**config.mk**
```make
export PLATFORM = asap7
export DESIGN_NAME = fabric_reset_ctrl
export DESIGN_NICKNAME = d
export VERILOG_FILES = /design/src/rtl/fabric_reset_ctrl.sv
export SDC_FILE = /design/constraint.sdc
export NUM_CORES = 1
export LEC_CHECK = 0
export BUFFER_PORTS_ARGS = -buffer_cell BUFx2_ASAP7_75t_R
export CAP_MARGIN = 20
export CORE_ASPECT_RATIO = 0.7
export CORE_MARGIN = 3
export CORE_UTILIZATION = 44
export CORNER = WC
export CTS_CLUSTER_DIAMETER = 50
export CTS_CLUSTER_SIZE = 40
export DETAILED_ROUTE_END_ITERATION = 8
export GPL_ROUTABILITY_DRIVEN = 0
export PLACE_DENSITY = 0.7
export SKIP_CTS_REPAIR_TIMING = 1
export SYNTH_ARGS = -nofsm -noshare
export SYNTH_HDL_FRONTEND = slang
export SYNTH_SLANG_ARGS = --single-unit
```
**constraint.sdc**
```tcl
# times in ps, capacitances in fF
create_clock -name clk -period 430 [get_ports clk]
set_input_delay 86 -clock clk [delete_from_list [all_inputs] [get_ports clk]]
set_output_delay 86 -clock clk [all_outputs]
set_load 0.5 [all_outputs]
```
**src/rtl/fabric_reset_ctrl.sv**
```systemverilog
`default_nettype none
// ============================================================================
//  Module      : fabric_reset_ctrl
//  Description : Qualifies the CCC PLL lock and sequences a synchronously
//                released fabric reset, with sticky lock-loss status.
//  Revision    : 1.0  initial release
// ============================================================================
module fabric_reset_ctrl #(
    parameter int LOCK_STABLE_CYCLES = 4,
    parameter int RESET_HOLD_CYCLES  = 8,
    parameter int LOSS_CNT_W         = 8
) (
    input  logic                  clk,
    input  logic                  arst_n,
    input  logic                  pll_lock,
    input  logic                  sw_rst_req,
    input  logic                  clr_status,
    output logic                  fabric_reset_n,
    output logic [1:0]            state,
    output logic                  pll_lock_lost,
    output logic [LOSS_CNT_W-1:0] lock_loss_cnt
);

    localparam int c_CNT_MAX = (LOCK_STABLE_CYCLES > RESET_HOLD_CYCLES) ?
                               LOCK_STABLE_CYCLES : RESET_HOLD_CYCLES;
    localparam int c_CNT_W   = $clog2(c_CNT_MAX) + 1;
    localparam logic [c_CNT_W-1:0]    c_STABLE_LAST = c_CNT_W'(LOCK_STABLE_CYCLES - 1);
    localparam logic [c_CNT_W-1:0]    c_HOLD_LAST   = c_CNT_W'(RESET_HOLD_CYCLES - 1);
    localparam logic [LOSS_CNT_W-1:0] c_LOSS_MAX    = '1;

    typedef enum logic [1:0] {
        ST_WAIT_LOCK = 2'd0,
        ST_STABILIZE = 2'd1,
        ST_HOLD      = 2'd2,
        ST_RUN       = 2'd3
    } state_t;

    logic                  r_sync_meta;
    logic                  r_lock_s;
    state_t                r_state;
    logic [c_CNT_W-1:0]    r_cnt;
    logic                  r_fabric_reset_n;
    logic                  r_lock_lost;
    logic [LOSS_CNT_W-1:0] r_loss_cnt;
    logic                  w_loss_event;

    // First flop may go metastable; nothing but the second flop reads it.
    always_ff @(posedge clk or negedge arst_n) begin
        if (!arst_n) begin
            r_sync_meta <= 1'b0;
            r_lock_s    <= 1'b0;
        end else begin
            r_sync_meta <= pll_lock;
            r_lock_s    <= r_sync_meta;
        end
    end

    assign w_loss_event = !r_lock_s && (r_state == ST_HOLD || r_state == ST_RUN);

    always_ff @(posedge clk or negedge arst_n) begin
        if (!arst_n) begin
            r_state          <= ST_WAIT_LOCK;
            r_cnt            <= '0;
            r_fabric_reset_n <= 1'b0;
        end else begin
            r_fabric_reset_n <= 1'b0;
            case (r_state)
                ST_WAIT_LOCK: begin
                    if (r_lock_s) begin
                        r_state <= ST_STABILIZE;
                        r_cnt   <= '0;
                    end
                end
                ST_STABILIZE: begin
                    if (!r_lock_s) begin
                        r_state <= ST_WAIT_LOCK;
                    end else if (r_cnt == c_STABLE_LAST) begin
                        r_state <= ST_HOLD;
                        r_cnt   <= '0;
                    end else begin
                        r_cnt <= r_cnt + 1'b1;
                    end
                end
                ST_HOLD: begin
                    if (!r_lock_s) begin
                        r_state <= ST_WAIT_LOCK;
                    end else if (r_cnt == c_HOLD_LAST) begin
                        r_state          <= ST_RUN;
                        r_fabric_reset_n <= 1'b1;
                    end else begin
                        r_cnt <= r_cnt + 1'b1;
                    end
                end
                ST_RUN: begin
                    // Lock loss outranks a coincident software request.
                    if (!r_lock_s) begin
                        r_state <= ST_WAIT_LOCK;
                    end else if (sw_rst_req) begin
                        r_state <= ST_HOLD;
                        r_cnt   <= '0;
                    end else begin
                        r_fabric_reset_n <= 1'b1;
                    end
                end
                default: begin
                    r_state <= ST_WAIT_LOCK;
                end
            endcase
        end
    end

    always_ff @(posedge clk or negedge arst_n) begin
        if (!arst_n) begin
            r_lock_lost <= 1'b0;
            r_loss_cnt  <= '0;
        end else begin
            if (w_loss_event) begin
                r_lock_lost <= 1'b1;
                if (r_loss_cnt != c_LOSS_MAX) begin
                    r_loss_cnt <= r_loss_cnt + 1'b1;
                end
            end else if (clr_status) begin
                r_lock_lost <= 1'b0;
            end
        end
    end

    assign fabric_reset_n = r_fabric_reset_n;
    assign state          = r_state;
    assign pll_lock_lost  = r_lock_lost;
    assign lock_loss_cnt  = r_loss_cnt;

endmodule
`default_nettype wire

```
# Yosys cells after proc, flatten, opt, wreduce, memory -nomap -nowiden
# Cells that the tools add are included.
# totals
ff_bits	18
in_bits	5
wordCells	55
# classes
addsub	2
n_eq_ne	15
muxes	23
n_reduce_logical	8
# op_table
cell	n
$mux 4	7
$pmux 4 s4	1
$mux 2	7
$ne 2x2->1 const B	6
$add 8x1->8 const B	1
$ne 8x8->1 const B	1
$pmux 2 s4	1
$mux 1	6
$ne 3x3->1 const B	2
$reduce_and 6->1	1
$add 4x1->4 const B	1
$eq 2x2->1 const B	2
$eq 4x2->1 const B	1
$eq 4x3->1 const B	1
$reduce_and 4->1	1
$ne 3x2->1 const B	1
$eq 2x1->1 const B	1
$logic_not 2->1	1
$pmux 1 s2	1
$reduce_and 2->1	1
$reduce_bool 2->1	1
$logic_and 1x1->1	1
$logic_not 1->1	1
$logic_or 1x1->1	1

# Depth between registers and ports, before layout
# logic_depth
ltp_word	4
depth_mapped	5
ltp_nobuf	4

# Least setup slack after synthesis
# No wires, ideal clock.
# synth_timing
path_type	reg2reg
startpoint	register r_loss_cnt[2] (netlist: lock_loss_cnt[2])
endpoint	register r_loss_cnt[6] (netlist: lock_loss_cnt[6])
setup_ps	36.7
arrival_ps	329.1
slack_ps	64.2
stages_incl_launch_ff	5
cell_sequence	DFFASRHQNx1 -> OR4x1 -> OR5x1 -> AND2x2 -> AOI21x1
# synth_between
elab_chain_cells	2
elab_cells_between_ends	3
# synth_lines
element	line	rtl
start, declared	44	logic [LOSS_CNT_W-1:0] r_loss_cnt;
start signal, assigned	120	r_loss_cnt <= r_loss_cnt + 1'b1;
parallel branches: the longest is 2 deep, another holds $add 8x1->8	n/a	
# Parallel ways; which one is timed is not known.
# A chain may end at the register's enable or synchronous reset.

# Worst setup path after layout
# layout_timing
startpoint	register r_state[0] (netlist: state[0])
endpoint	output port state[0]
# layout_lines
element	line	rtl
start, declared	40	state_t r_state;
start signal, assigned	62	r_state <= ST_WAIT_LOCK;
start signal, assigned	70	r_state <= ST_STABILIZE;
start signal, assigned	76	r_state <= ST_WAIT_LOCK;
end, declared	19	output logic [1:0] state,
# No word-level cell between the ends.

==> impl_metrics.tcl <==
set metrics [dict create \
    placementRows 16 \
    ys_seq_elements 18 \
    vdd_drop_max_mv 1.56 \
    drt_drc_violations_left 0 \
    design_area_sq_um 16.9 \
    die_x_um 12.7 \
    n_fill_cell 178 \
    setup_viol 0 \
    avgSynthCellArea_sq_um 0.141 \
    wl_per_cell_um 1.55 \
    drv_slew 0 \
    power_leakage_uw 0.172 \
    drive_above_1_share_pct 26.9 \
    syn_area_sq_um 13.7 \
    start_kind "flop" \
    cts_tree "done" \
    hold_class "in -> reg" \
    worstPathRequired_ps 344 \
    min_from "pll_lock" \
    m3_usage_pct 3.90 \
    vias_per_cell 5.70 \
    finalCriticalPeriod_ps 379 \
    track_usage_pct 2.42 \
    dp_cells 162 \
    ant_nets 0 \
    total_power_uw 76.8 \
    critPathMaxFanout 6 \
    worstRegToRegCells 4 \
    grt_overflow 0 \
    placed_area_sq_um 16.5 \
    cap_violations 0 \
    layout.nets 140 \
    top_level_ports 17 \
    rr_endpoint "lock_loss_cnt[6]" \
    ys_seq_area_share_pct 49.8 \
    fin_crit_sh_pct 88.1 \
    holdPathStages 1 \
    instances_no_fill 166 \
    syn_inst 97 \
    hold_violations 0 \
    rr_startpoint "lock_loss_cnt[3]" \
    cts_buffer_depth 2 \
    maxSlewHeadroom_pct 63.0 \
    reg2reg_setup_slack_ps 55 \
    synth_warnings 1 \
    die_h_um 10.7 \
    start_util_pct 47.8 \
    clock_skew_ps 5.65 \
    dr_total_vias 947 \
    antenna_cells 0 \
    multi_input_area_sq_um 5.83 \
    grt_setup_unrepaired "no" \
    cts_root_buf "BUFx2" \
    area_delta_synth_final_pct 23.6 \
    drt_iter0_drc 15 \
    status "complete, no violations" \
    drt-total-wl_um 258 \
    ys_types 25 \
    port_buffers 16 \
    final_cell_mix "20 x INVx1, 20 x BUFx2, 18 x DFFASRHQNx1, 18 x TIEHIx1" \
    top_usage_layer "M2" \
    seqCellArea_sq_um 6.82 \
    cts-buffers-inserted 3 \
    grt_max_degree 19 \
    grt_pass1_vias 854 \
    fmax_mhz 2640 \
    grt_first_pass_wirelength_um 423 \
    worst_pin_slew_ps 119 \
    use_m4_pct 1.91 \
    clock-sinks 18 \
    setup.worst_path.class "reg -> out" \
    arrival_ps 293 \
    design.core.area_sq_um 28.7 \
    ctsHtreeMaxLevel 1 \
    die_area_sq_um 135 \
    grt_use_m2_pct 5.50 \
    p_per_area_nw_per_um2 4530 \
    clkTransAtPathRegs_ps 47 \
    worstSkewPairLatency_ps 66 \
    dr.pass1.iters 2 \
    hold_end "r_sync_meta" \
    dp_hpwl_um 213 \
    end_kind "output pin" \
    fin_setup_tns_ps 0 \
]
critical path, cell delays in order, from the launching register on:
cell and delay [ps]:
DFFASRHQNx1 130, INVx1 55, BUFx2 42
report_power, final:
group,leakage [uW],switching [uW],internal (uW)
sequential,0.0356,4.94,30.3
clock,0.00613,11.5,11.7
combinational,0.131,8.94,9.25
cell usage after synthesis:
master,number,share of area [%]
INVx1,20,6.4
DFFASRHQNx1,18,50
AOI21x1,6,5.1
NOR2x1,6,3.8
AO21x1,5,3.2
OAI21x1,5,4.3
AND2x2,4,2.6
AND3x1,4,2.6
OA21x2,4,3.0
OR3x1,4,2.6
AND4x1,3,2.2
OR4x1,3,2.2
OR2x2,2,1.3
XNOR2x2,2,2.3
AO221x1,1,1.1
AO22x1,1,0.96
AO32x1,1,0.85
AOI22x1,1,1.1
BUFx2,1,0.53
INVx2,1,0.43
NAND2x1,1,0.64
OA211x2,1,0.85
OR5x1,1,0.85
TIEHIx1,1,0.32
XOR2x2,1,1.2
worst max-delay path by stage:
stage                           from               end  slack [ps]  depth (start not counted)
finish                      state[0]          state[0]          51                          2
floorplan           lock_loss_cnt[2]  lock_loss_cnt[6]          64                          4
detailed placement  lock_loss_cnt[3]  lock_loss_cnt[6]          62                          4
global route                state[0]          state[0]          36                          2
global placement    lock_loss_cnt[3]  lock_loss_cnt[6]          66                          4
CTS                         state[0]          state[0]          48                          2
cell families (layout without fill, tap and decap cells):
group,after synthesis,in the layout,synth area share [%]
xor gates and xnor gates,3,3,3.51
AOI/OAI and AO/OA,25,25,20.3
other,1,18,0.319
and+or+nand+nor,28,28,18.7
buffers and inverters,22,42,7.34
DFF,18,18,49.8
sequential cells by signal, indices dropped and copies added (netlist names):
signal and cells:
fabric_reset_n 1, lock_loss_cnt 8, pll_lock_lost 1, r_cnt 4, r_lock_s 1, r_sync_meta 1
state 2
through the flow:
stage          utilization [%]  hold WS (ps)  worst slack [ps]
6_report                  59.0          12.1              51.2
5_1_grt                   59.0          5.87              35.7
4_1_cts                   59.0          11.4              48.2
3_5_place_dp              57.7          69.0              62.2
3_3_place_gp              57.7          68.0              66.2
2_1_floorplan                -          57.8              64.2
layer usage:
layer,share of wire (%),wire [um],up-vias
M1,-,-,378
M2,43,110,504
M3,40,103,53
M4,12,32,12
M5,4.7,12,0
M6,0,0,0
M7,0,0,-
final cells by class:
class                           instances  share of cell area, %
Inverter                               21                   5.51
Clock buffer                            4                   2.32
Timing Repair Buffer                   17                   7.31
Tap cell                               32                   5.51
Tie cell                               18                   4.65
Sequential cell                        18                   40.3
Multi-Input combinational cell         56                   34.4
No activity file was read; power rests on OpenSTA's default activity.
